`config.mk`:
```
export PLATFORM = ihp-sg13g2
export DESIGN_NAME = muldiv_unit
export DESIGN_NICKNAME = d
export VERILOG_FILES = /design/src/rtl/muldiv_pkg.sv /design/src/rtl/muldiv_sign_fix.sv /design/src/rtl/muldiv_unit.sv
export SDC_FILE = /design/constraint.sdc
export NUM_CORES = 1
export LEC_CHECK = 0
export ABC_AREA = 1
export BUFFER_PORTS_ARGS = -buffer_cell sg13g2_buf_2
export CORE_AREA = 17 17 260 504
export DETAILED_ROUTE_END_ITERATION = 10
export DIE_AREA = 0 0 277 521
export PLACE_DENSITY = 0.47
export SYNTH_ARGS = -nofsm -noshare
export SYNTH_HDL_FRONTEND = slang
export SYNTH_SLANG_ARGS = --single-unit
```
`constraint.sdc`:
```
create_clock -name clk -period 8.93 [get_ports clk]
set_input_delay 1.786 -clock clk [delete_from_list [all_inputs] [get_ports clk]]
set_output_delay 1.786 -clock clk [all_outputs]
set_load 0.05 [all_outputs]
```
`src/rtl/muldiv_pkg.sv`:
```
// Shared types and constants for the iterative RV32M multiply/divide unit.
package muldiv_pkg;

  localparam int XLEN = 32;
  localparam int ITER = XLEN;

  typedef enum logic [2:0] {
    MUL, MULH, MULHSU, MULHU, DIV, DIVU, REM, REMU
  } funct3_e;

  typedef enum logic [1:0] {
    IDLE, CALC, DONE
  } state_e;

  function automatic logic is_div(input funct3_e f);
    return f inside {DIV, DIVU, REM, REMU};
  endfunction

  function automatic logic is_rem(input funct3_e f);
    return f inside {REM, REMU};
  endfunction

endpackage

```
`src/rtl/muldiv_sign_fix.sv`:
```
// Sign conditioning around the unsigned core: operand magnitudes and sign flags
// on the way in, negation and half/quotient/remainder selection on the way out.
module muldiv_sign_fix
  import muldiv_pkg::*;
#(
  parameter int W = XLEN
) (
  input  funct3_e        op_in,
  input  logic [W-1:0]   src_a,
  input  logic [W-1:0]   src_b,
  output logic [W-1:0]   mag_a,
  output logic [W-1:0]   mag_b,
  output logic           neg_res,
  output logic           div_zero,
  output logic [W-1:0]   zero_result,
  input  funct3_e        op_q,
  input  logic           neg_q,
  input  logic [2*W-1:0] acc,
  output logic [W-1:0]   result
);

  logic           sign_a;
  logic           sign_b;
  logic [2*W-1:0] prod;
  logic [W-1:0]   quo;
  logic [W-1:0]   rem;

  // NOTE: every output is assigned on every path (case has a default), so no latch is inferred.
  always_comb begin
    sign_a      = src_a[W-1] & (op_in inside {MUL, MULH, MULHSU, DIV, REM});
    sign_b      = src_b[W-1] & (op_in inside {MUL, MULH, DIV, REM});
    mag_a       = sign_a ? -src_a : src_a;
    mag_b       = sign_b ? -src_b : src_b;
    // A remainder follows the dividend; products and quotients follow the sign mismatch.
    neg_res     = is_rem(op_in) ? sign_a : (sign_a ^ sign_b);
    div_zero    = is_div(op_in) && (src_b == '0);
    zero_result = is_rem(op_in) ? src_a : '1;

    prod = neg_q ? -acc : acc;
    quo  = neg_q ? -acc[W-1:0] : acc[W-1:0];
    rem  = neg_q ? -acc[2*W-1:W] : acc[2*W-1:W];

    case (op_q)
      MUL:                result = prod[W-1:0];
      MULH, MULHSU, MULHU: result = prod[2*W-1:W];
      DIV, DIVU:          result = quo;
      default:            result = rem;
    endcase
  end

endmodule

```
`src/rtl/muldiv_unit.sv`:
```
// Iterative RV32M multiply/divide: one shift-add or restoring-divide step per
// cycle on a shared 2*DATA_WIDTH accumulator, with a one-cycle done pulse.
module muldiv_unit
  import muldiv_pkg::*;
#(
  parameter int DATA_WIDTH   = ITER,
  parameter int FUNCT3_WIDTH = 3
) (
  input  logic                    clk,
  input  logic                    reset_n,
  input  logic                    start,
  input  logic                    flush,
  input  logic [FUNCT3_WIDTH-1:0] Funct3,
  input  logic [DATA_WIDTH-1:0]   SrcA,
  input  logic [DATA_WIDTH-1:0]   SrcB,
  output logic                    busy,
  output logic                    done,
  output logic [DATA_WIDTH-1:0]   Result
);

  localparam int W  = DATA_WIDTH;
  localparam int CW = $clog2(W);

  state_e         state;
  funct3_e        op_q;
  logic           neg_q;
  logic [CW-1:0]  count;
  logic [W-1:0]   opa_q;
  logic [W-1:0]   opb_q;
  logic [2*W-1:0] acc_q;
  logic [2*W-1:0] acc_next;

  funct3_e        op_in;
  logic [W-1:0]   mag_a;
  logic [W-1:0]   mag_b;
  logic           neg_res;
  logic           div_zero;
  logic [W-1:0]   zero_result;
  logic [W-1:0]   fix_result;

  logic [W:0]     add_sum;
  logic [W:0]     rem_shift;
  logic [W-1:0]   rem_diff;
  logic           rem_ge;

  assign op_in = funct3_e'(Funct3[2:0]);

  muldiv_sign_fix #(.W(W)) u_sign_fix (
    .op_in       (op_in),
    .src_a       (SrcA),
    .src_b       (SrcB),
    .mag_a       (mag_a),
    .mag_b       (mag_b),
    .neg_res     (neg_res),
    .div_zero    (div_zero),
    .zero_result (zero_result),
    .op_q        (op_q),
    .neg_q       (neg_q),
    .acc         (acc_next),
    .result      (fix_result)
  );

  // Multiply: acc = {partial product, remaining multiplier bits}, shifted right.
  // Divide:   acc = {partial remainder, dividend/quotient bits}, shifted left.
  always_comb begin
    add_sum   = {1'b0, acc_q[2*W-1:W]} + (acc_q[0] ? {1'b0, opa_q} : '0);
    rem_shift = acc_q[2*W-1:W-1];
    rem_ge    = (rem_shift >= {1'b0, opb_q});
    rem_diff  = rem_shift[W-1:0] - opb_q;
    if (is_div(op_q)) begin
      acc_next = {(rem_ge ? rem_diff : rem_shift[W-1:0]), acc_q[W-2:0], rem_ge};
    end else begin
      acc_next = {add_sum, acc_q[W-1:1]};
    end
  end

  // NOTE: sequential state uses non-blocking assignments so every register samples pre-edge values.
  always_ff @(posedge clk or negedge reset_n) begin
    if (!reset_n) begin
      state  <= IDLE;
      op_q   <= MUL;
      neg_q  <= 1'b0;
      count  <= '0;
      opa_q  <= '0;
      opb_q  <= '0;
      acc_q  <= '0;
      busy   <= 1'b0;
      done   <= 1'b0;
      Result <= '0;
    end else if (flush) begin
      state <= IDLE;
      busy  <= 1'b0;
      done  <= 1'b0;
    end else begin
      case (state)
        IDLE: begin
          done <= 1'b0;
          if (start) begin
            op_q  <= op_in;
            neg_q <= neg_res;
            opa_q <= mag_a;
            opb_q <= mag_b;
            acc_q <= {{W{1'b0}}, (is_div(op_in) ? mag_a : mag_b)};
            count <= '0;
            if (div_zero) begin
              state  <= DONE;
              done   <= 1'b1;
              Result <= zero_result;
            end else begin
              state <= CALC;
              busy  <= 1'b1;
            end
          end
        end
        CALC: begin
          acc_q <= acc_next;
          count <= count + CW'(1);
          if (count == CW'(W - 1)) begin
            state  <= DONE;
            busy   <= 1'b0;
            done   <= 1'b1;
            Result <= fix_result;
          end
        end
        DONE: begin
          done  <= 1'b0;
          state <= IDLE;
        end
        default: state <= IDLE;
      endcase
    end
  end

endmodule

```
# --- Word level (Yosys, flattened, before mapping) ---
# Index checks and enable logic that the tools add are counted.
classes:
  add_sub_neg: 8
  magnitude_cmp: 1
  eq_ne: 22
  mux: 35
  bitwise: 4
  reduce_logical: 21
ops:
  columns: ["cell", "n"]
  rows:
  - ["two-way mux 32 bit", 11]
  - ["two-way mux 64 bit", 3]
  - ["negation 32 bit", 4]
  - ["one-hot mux 64 bit (2 select lines)", 1]
  - ["one-hot mux 32 bit (3 select lines)", 1]
  - ["negation 64 bit", 1]
  - ["one-hot mux 32 bit (2 select lines)", 1]
  - ["adder 32 x 32 -> 33 bit", 1]
  - ["greater-or-equal comparator 33 x 32 -> 1 bit", 1]
  - ["zero test 32 bit", 1]
  - ["subtractor 32 bit", 1]
  - ["== test 3 bit, second input constant", 8]
  - ["nonzero test 4 bit", 4]
  - ["one-hot mux 5 bit (2 select lines)", 1]
  - ["== test 3 x 2 -> 1 bit, second input constant", 3]
  - ["two-way mux 1 bit", 9]
  - ["inequality test 3 bit, second input constant", 3]
  - ["two-way mux 2 bit", 4]
  - ["== test 3 x 1 -> 1 bit, second input constant", 2]
  - ["zero test 3 bit", 2]
  - ["inequality test 2 bit, second input constant", 3]
  - ["AND reduction 3 bit", 2]
  - ["adder 5 x 1 -> 5 bit, second input constant", 1]
  - ["== test 5 bit, second input constant", 1]
  - ["other kinds (19)", 22]
totals:
  ff_bits: 173
  out_inout_bits: 34
  elab_cells: 101

# --- Logic depth before layout (Yosys ltp) ---
# Gate-level depths: netlist of run 1.
depth:
  depth_word: 8
  ltp_mapped: 53
  ltp_nobuf: 49

# --- Hierarchy ---
# Synthesis of run 1 repeated with hierarchy kept, for this count alone.
hier_totals:
  cells_unflattened: 2359
  area_unflattened_um2: 27719.6
modules_own_cells:
  columns: ["mod", "n_inst", "cells_per_inst", "area_each_um2", "seq_area_each_um2"]
  rows:
  - ["muldiv_unit", 1, 1593, 20879.9, 8475.1]
  - ["muldiv_sign_fix", 1, 766, 6839.7, 0.0]

# --- Least setup slack after synthesis of run 1 ---
# OpenSTA, ideal clock, no wires.
synth_timing:
  path_type: "input port to flip-flop"
  startpoint: "input port SrcB[1]"
  endpoint: "register Result[15]"
  setup_ns: 0.118
  arrival_time_ns: 4.658
  required_ns: 8.812
  path_slack_ns: 4.155
  cell_stages: 40
  path_cell_list: "inv_2 nand3_1 or2_2 or2_2 nor2_2 nand3b_1 nand2b_1 nor2_2 inv_4 nor3_2 nand2b_1 nor2_1 inv_1 nor2_2 inv_2 nor3_2 nand2b_2 nor3_2 [4 not listed] nand2b_1 nor2_1 inv_2 nor2_2 inv_4 nor3_2 nand2b_1 nor2_2 nand2b_2 nor4_2 nor2_1 nor2_2 inv_4 buf_8 buf_4 a21oi_1 nand2_2 nand2_1"
synth_lines:
  columns: ["element", "line", "source"]
  rows:
  - ["from (decl)", "muldiv_unit.sv:15", "input logic [DATA_WIDTH-1:0] SrcB,"]
  - ["to (signal assigned)", "muldiv_unit.sv:108", "Result <= zero_result;"]
  - ["to (signal assigned)", "muldiv_unit.sv:122", "Result <= fix_result;"]
  - ["to (decl)", "muldiv_unit.sv:18", "output logic [DATA_WIDTH-1:0] Result"]

==> results.toml, run 1 <==
[critical_path]
cp-end-kind = "flip-flop"
worstPathRequired_ns = 9.13
path_max_fanout = 8
crit_type = "in2reg"
arrival_ns = 6.86
cpMostUsedCell = "nor2_2"
crit_path_max_incr_delay_ns = 0.50
start_kind = "input pin"
cpMaxStageDelayCell = "nor4_2"

[logic_synthesis]
synth_top_area_cell = "dfrbpq_1"
syn-mean-instance-area_um2 = 11.8
synth_ff_type = "dfrbpq_1"
ys_seq_elements = 173
netlist_instances = 2465
synth_top_area_share_pct = 29.1
seq_area_frac_synth_pct = 29.1
yosysWarnings = 1
synth_cell_types = 38
synth_commonest_cells = "423 x nand2_1, 281 x nor2_1, 248 x inv_1, 243 x o21ai_1, 237 x a21oi_1"
synth_nets = 2536
yosys-top-cells-area = "dfrbpq_1 29%, nand2_1 11%, o21ai_1 7.6%"
yosysMostFrequentCell = "nand2_1"
synth_area_um2 = 29100

[drt]
vias_per_cell = 6.51
first_pass_iters = 5
wirelength_mm = 94.5
wl_per_cell_um = 35.7
drcViolationCount = 0
drt_iter0_drc = 1695
drtAntennaViolNets = 0
vias = 17200

[sta]
finalHoldViolCount = 0
min_period_over_period_pct = 74.6
finalSetupViolCount = 0
fin_skew_ns = 0.0141
slew_headroom_pct = 69.2
min_period_ns = 6.66
fmax_mhz = 150
slew_violations = 0
drv_fanout = 1
totalNegativeSetupSlack_ns = 0
rsz0062_at_grt = "no"
worst-slew-pin-transition_ns = 0.774

[global_routing]
grt_pass1_vias = 16000
grt_pass1_wl_mm = 133
grt_overflow = 0
antenna_found_initial = 0
grt_util_all_layers_pct = 8.54
grt_max_degree = 17

[pwr]
power_density_nw_per_um2 = 197
power_mw = 6.21
leakagePower_nw = 5440
max-vdd-ir-drop_v = 0.00968

[clocking]
cts_buffers = 49
cts_root_buf = "buf_16"
ctsResizeCount = 0
cts_setup_buffers = 0
cts_tree = "built"
hold_buffers = 0
cts.clk_slew.worst_paths_ns = 0.02
clk_path_buf_depth = 3
htreeDepth = 5
insertion_delay_ns = 0.31
clkSinkCount = 173

[place]
gp_congestion = 0.526
hpwlAfterDp_mm = 80.7
port_buffers = 104

[finish]
layout.nets = 2708
seq_area_um2 = 8480
nFillCells = 8451
area_growth_pct = 8.31
multiInputGateArea_um2 = 17000
drive_gt1_share_pct = 13.3
diodes = 0

[floorplan]
die_h_um = 521
top_level_ports = 105
tapCellCount = 0
initial_utilization_pct = 24.8
fp.dieW_um = 277
row_count = 128
dieArea_um2 = 144000
core_um2 = 117000

[min_path]
min_path_type = "reg2reg"

[status]
violations = "fanout limit"
status = "finished with violations"

[flow_run]
drv_cap = 0
-- area by class of cell --
type / count / share of cell area (%)
clock buffer: 49 / 7.05
clock inverter: 13 / 0.224
inverter: 274 / 5.01
multi-input combinational: 1861 / 53.8
sequential: 173 / 26.9
timing repair buffer: 278 / 7.00
-- through the flow --
step / utilization (%) / instance area, um2 / hold slack, ns / setup WS (ns) / cells
6_report: 26.9 / 31500 / 0.287 / 2.27 / 2648
5_1_grt: 26.9 / 31500 / 0.306 / 1.71 / 2648
4_1_cts: 26.9 / 31500 / 0.289 / 2.20 / 2648
3_5_place_dp: 24.9 / 29200 / 0.281 / 1.82 / 2586
3_3_place_gp: 24.9 / 29200 / 0.279 / 1.85 / 2586
2_1_floorplan: - / 29100 / 0.268 / 4.15 / 2465
-- path summary, 6_finish.rpt --
check / startpoint / to / slack [ns] / depth (start not counted)
worst max-delay path: SrcB[1] / Result[25] / 2.27 / 42
worst min-delay path: acc_q[48] / acc_q[48] / 0.29 / 2
worst max register to register: acc_q[32] / Result[9] / 3.57 / 48
worst min register to register: acc_q[48] / acc_q[48] / 0.29 / 2
max in group asynchronous: reset_n / opa_q[11] / 5.64 / 7
min in group asynchronous: reset_n / opb_q[30] / 1.69 / 1
-- per-layer routing --
layer / part of all wire (%) / wire length [um] / track usage [%]
Metal4: 8.4 / 7990 / 0.803
Metal3: 36 / 33600 / 10.7
Metal2: 56 / 52900 / 24.1
Metal5: 0.030 / 28 / 0
-- where the power goes --
group	internal (mW)	switching (mW)
Clock	0.799	0.338
Sequential	1.55	0.177
Combinational	1.02	2.33
-- layout by cell type (no fill, tap or decap), types with 10 or more instances in the layout --
cell	Yosys	final
nand2b_1	58	58
buf_1	74	174
a21oi_1	237	237
a221oi_1	22	22
nand3b_1	21	21
nor2b_2	10	10
xor2_1	24	24
nor2b_1	46	46
o21ai_1	243	243
buf_2	20	104
nor2_2	28	28
nor3_1	47	47
buf_16	6	49
a22oi_1	11	11
inv_2	17	17
a21o_1	14	14
nand2_2	116	116
dfrbpq_1	173	173
inv_1	248	261
xnor2_1	86	86
nor2_1	281	281
nand2_1	423	423
nand3_1	148	148
-- state kept, by name, summed over array words and instances, names as in the netlist --
name / cells
acc_q: 64
Result: 32
opa_q: 32
opb_q: 32
count: 5
op_q: 3
state: 2
busy: 1
done: 1
neg_q: 1
-- critical path: cells and delay by family --
family	cells	cell delay (ns)
compound gates	1	0.11
simple gates	28	3.85
buf+inv	13	1.10
-- logic make-up (layout without fill, tap and decap cells) --
kind of cell | Yosys count | after routing | synth area share, %
AOI/OAI and AO/OA | 530 | 530 | 17.2
xor gates and xnor gates | 110 | 110 | 5.49
buffers and inverters | 431 | 614 | 12.6
DFF | 173 | 173 | 29.1
muxes | 6 | 6 | 0.374
and+or+nand+nor | 1215 | 1215 | 35.2
No activity file was read; power rests on OpenSTA's default activity.
==> run 2: changes to the inputs <==
- clock period: 8.93 -> 6.9 ns (I/O delays scaled with it)
==> results.toml, run 2 (synthesized netlist as in run 1, its figures left out) <==
[clocking]
insertion_delay_ns = 0.32
cts.clk_slew.worst_paths_ns = 0.02
cts_root_buf = "buf_16"
ctsResizeCount = 0
cts_buffers = 49
htreeDepth = 5
hold_buffers = 0
clk_path_buf_depth = 3
clkSinkCount = 173
cts_setup_buffers = 0
cts_tree = "built"

[critical_path]
cp_top_family = "simple AND/OR/NAND/NOR gates"
cp-end-kind = "flip-flop"
arrival_ns = 5.94
cpMaxStageDelayCell = "buf_1"
path_buf_inv = 14
crit_type = "in2reg"
crit_path_max_incr_delay_ns = 0.27
start_kind = "input pin"
path_max_fanout = 8
cpMostUsedCell = "nor2_2"
worstPathRequired_ns = 7.09

[sta]
worst-slew-pin-transition_ns = 0.614
rsz0062_at_grt = "no"
finalHoldViolCount = 0
slew_headroom_pct = 75.5
min_period_over_period_pct = 83.2
drv_fanout = 1
slew_violations = 0
min_period_ns = 5.74
setup_ws_ns = 1.16
finalSetupViolCount = 0
fin_skew_ns = 0.0204
fmax_mhz = 174
totalNegativeSetupSlack_ns = 0

[status]
violations = "fanout limit"
status = "finished with violations"

[drt]
vias = 17300
vias_per_cell = 6.51
drcViolationCount = 0
wirelength_mm = 94.2
wl_metal3_mm = 32.9
drtAntennaViolNets = 0
drt_iter0_drc = 1467
wl_metal4_mm = 7.79
wl_per_cell_um = 35.5
first_pass_iters = 5
wl_metal2_mm = 53.5

[global_routing]
metal4_usage_pct = 0.956
antenna_found_initial = 0
grt_util_metal2_pct = 23.9
grt_pass1_vias = 15900
grt_overflow = 0
use_metal3_pct = 10.6
grt_pass1_wl_mm = 132
grt_util_all_layers_pct = 8.49
gr-max-usage-layer = "Metal2"
grt_max_degree = 17

[floorplan]
fp.dieW_um = 277
top_level_ports = 105
initial_utilization_pct = 24.8
die_h_um = 521
row_count = 128
dieArea_um2 = 144000
tapCellCount = 0
core_um2 = 117000

[pwr]
power_mw = 8.05
max-vdd-ir-drop_v = 0.00487
power_density_nw_per_um2 = 255
leakagePower_nw = 5450

[finish]
area_growth_pct = 8.43
largest_reg_flops = 64
final_cell_area_um2 = 31600
layout.nets = 2712
final_common_cell = "nand2_1"
diodes = 0
mostFrequentLayoutCells = "423 x nand2_1, 281 x nor2_1, 261 x inv_1"
drive_gt1_share_pct = 13.3
regMostFlops = "acc_q"

[min_path]
min_path_type = "reg2reg"

[place]
gp_congestion = 0.535
pre_cts_ws_ns = 0.797
port_buffers = 104
hpwlAfterDp_mm = 81.0
placed_cell_area_um2 = 29300

[flow_run]
drv_cap = 0
-- run 2: power by group --
part | switching [mW] | total [mW] | internal (mW)
combinational | 3.04 | 4.35 | 1.32
clock | 0.422 | 1.46 | 1.03
sequential | 0.230 | 2.23 | 2.00
total | 3.69 | 8.05 | 4.35
-- run 2: worst min-delay path: stages, from the launching register on --
cell and delay [ns]:
dfrbpq_1 0.17, nand2_1 0.04, o21ai_1 0.04
-- run 2: metal layers --
| metal | vias to the layer above | part of all wire (%) |
|---|---|---|
| Metal1 | 8438 | - |
| Metal2 | 8070 | 57 |
| Metal3 | 744 | 35 |
| Metal4 | 9 | 8.3 |
| Metal5 | - | 0.021 |
-- run 2: cell type report --
class	instances	area (um2)
clock buffer	49	2220
clock inverter	13	70.8
fill	8404	85700
inverter	274	1580
multi-input combinational	1861	17000
sequential	173	8480
timing repair buffer	282	2240
-- run 2: per-stage QoR --
| step | hold WS (ns) | instances | utilization, % |
|---|---|---|---|
| 2_1_floorplan | 0.268 | 2465 | - |
| 3_3_place_gp | 0.280 | 2590 | 25.0 |
| 3_5_place_dp | 0.281 | 2590 | 25.0 |
| 4_1_cts | 0.289 | 2652 | 26.9 |
| 5_1_grt | 0.308 | 2652 | 26.9 |
| 6_report | 0.285 | 2652 | 26.9 |
-- run 2: path summary, 6_finish.rpt --
kind	startpoint	to	slack, ns	cells past startpoint
worst max-delay path	SrcB[2]	Result[9]	1.16	42
worst min-delay path	acc_q[48]	acc_q[48]	0.28	2
worst max register to register	acc_q[32]	Result[27]	1.68	49
max in group asynchronous	reset_n	opb_q[13]	4.17	7
min in group asynchronous	reset_n	opb_q[26]	1.28	1
worst min register to register	acc_q[48]	acc_q[48]	0.28	2
==> run 3: changes to the inputs <==
- clock period: 6.9 -> 5.7 ns (I/O delays scaled with it)
==> results.toml, run 3 (synthesized netlist as in run 1, its figures left out) <==
[drt]
wl_metal3_mm = 33.9
vias = 17500
drcViolationCount = 0
vias_per_cell = 6.55
wl_metal4_mm = 9.42
first_pass_iters = 5
drtAntennaViolNets = 0
wl_per_cell_um = 35.9
drt_iter0_drc = 1525
wirelength_mm = 95.9
wl_metal2_mm = 52.6

[clocking]
ctsResizeCount = 0
cts_root_buf = "buf_16"
cts_tree = "built"
cts.clk_slew.worst_paths_ns = 0.02
insertion_delay_ns = 0.31
clk_path_buf_depth = 3
clkSinkCount = 173
htreeDepth = 5
hold_buffers = 0
cts_setup_buffers = 0
cts_buffers = 49

[place]
port_buffers = 104
pre_cts_ws_ns = 0.445
hpwlAfterDp_mm = 82.7
gp_congestion = 0.542

[finish]
final_common_cell = "nand2_1"
drive_gt1_share_pct = 13.7
largest_reg_flops = 64
diodes = 0
regMostFlops = "acc_q"
mostFrequentLayoutCells = "423 x nand2_1, 281 x nor2_1, 261 x inv_1"
layout.nets = 2734
nFillCells = 8428
area_growth_pct = 9.30

[global_routing]
grt_util_all_layers_pct = 8.66
grt_pass1_vias = 16100
grt_max_degree = 17
grt_overflow = 0
antenna_found_initial = 0
grt_pass1_wl_mm = 135

[critical_path]
path_max_fanout = 8
cpMaxStageDelayCell = "or2_2"
cpMostUsedCell = "nor2_2"
start_kind = "input pin"
path_buf_inv = 13
worstPathRequired_ns = 5.87
cp-end-kind = "flip-flop"
arrival_ns = 5.12
crit_path_max_incr_delay_ns = 0.19
crit_type = "in2reg"
cp_top_family = "simple AND/OR/NAND/NOR gates"

[sta]
min_period_over_period_pct = 86.8
finalHoldViolCount = 0
drv_fanout = 1
slew_headroom_pct = 77.3
finalSetupViolCount = 0
slew_violations = 0
fin_skew_ns = 0.0196
setup_ws_ns = 0.752
worst-slew-pin-transition_ns = 0.569
rsz0062_at_grt = "no"
totalNegativeSetupSlack_ns = 0
fmax_mhz = 202
min_period_ns = 4.95

[status]
violations = "fanout limit"
status = "finished with violations"

[floorplan]
dieArea_um2 = 144000
top_level_ports = 105
initial_utilization_pct = 24.8
core_um2 = 117000
tapCellCount = 0
row_count = 128
fp.dieW_um = 277
die_h_um = 521

[min_path]
min_path_type = "reg2reg"

[pwr]
leakagePower_nw = 5430
max-vdd-ir-drop_v = 0.00928
power_density_nw_per_um2 = 309

[flow_run]
drv_cap = 0
run 3: layout make-up:
cell class	instances	area (um2)	area share [%]
Clock buffer	49	2220	6.99
Clock inverter	13	70.8	0.222
Inverter	274	1580	4.96
Multi-Input combinational cell	1861	17000	53.3
Sequential cell	173	8480	26.6
Timing Repair Buffer	304	2490	7.84
run 3: path summary, 6_finish.rpt:
check                          start    endpoint  slack, ns  cells after the start
hold reg to reg            acc_q[48]   acc_q[48]       0.29                      2
setup reg to reg           acc_q[32]  Result[27]       0.75                     47
setup / recovery             SrcB[1]   Result[7]       0.75                     42
min in group asynchronous    reset_n   acc_q[28]       1.11                      1
max in group asynchronous    reset_n   opa_q[11]       3.38                      6
hold / removal             acc_q[48]   acc_q[48]       0.29                      2
run 3: tightest hold or removal path, stage by stage (launching register included):
cell,delay (ns)
dfrbpq_1,0.17
nand2_1,0.04
o21ai_1,0.04
run 3: routing by layer:
metal	share of wire, %	global-route usage (%)
Metal5	0.052	0
Metal4	9.8	0.912
Metal3	35	10.8
Metal2	55	24.3
run 3: report_power, final:
part | switching [mW] | total, mW | internal [mW]
clock network | 0.516 | 1.77 | 1.25
registers | 0.278 | 2.70 | 2.42
logic | 3.73 | 5.36 | 1.64
run 3: through the flow:
stage	cell area, um2	util (%)	power (mW)	cells	hold slack [ns]
floorplan	29100	-	6.52	2465	0.268
global placement	29500	25.2	8.06	2612	0.278
detailed placement	29500	25.2	8.03	2612	0.283
CTS	31800	27.1	9.84	2674	0.290
global route	31800	27.1	10.5	2674	0.305
finish	31800	27.1	9.84	2674	0.289
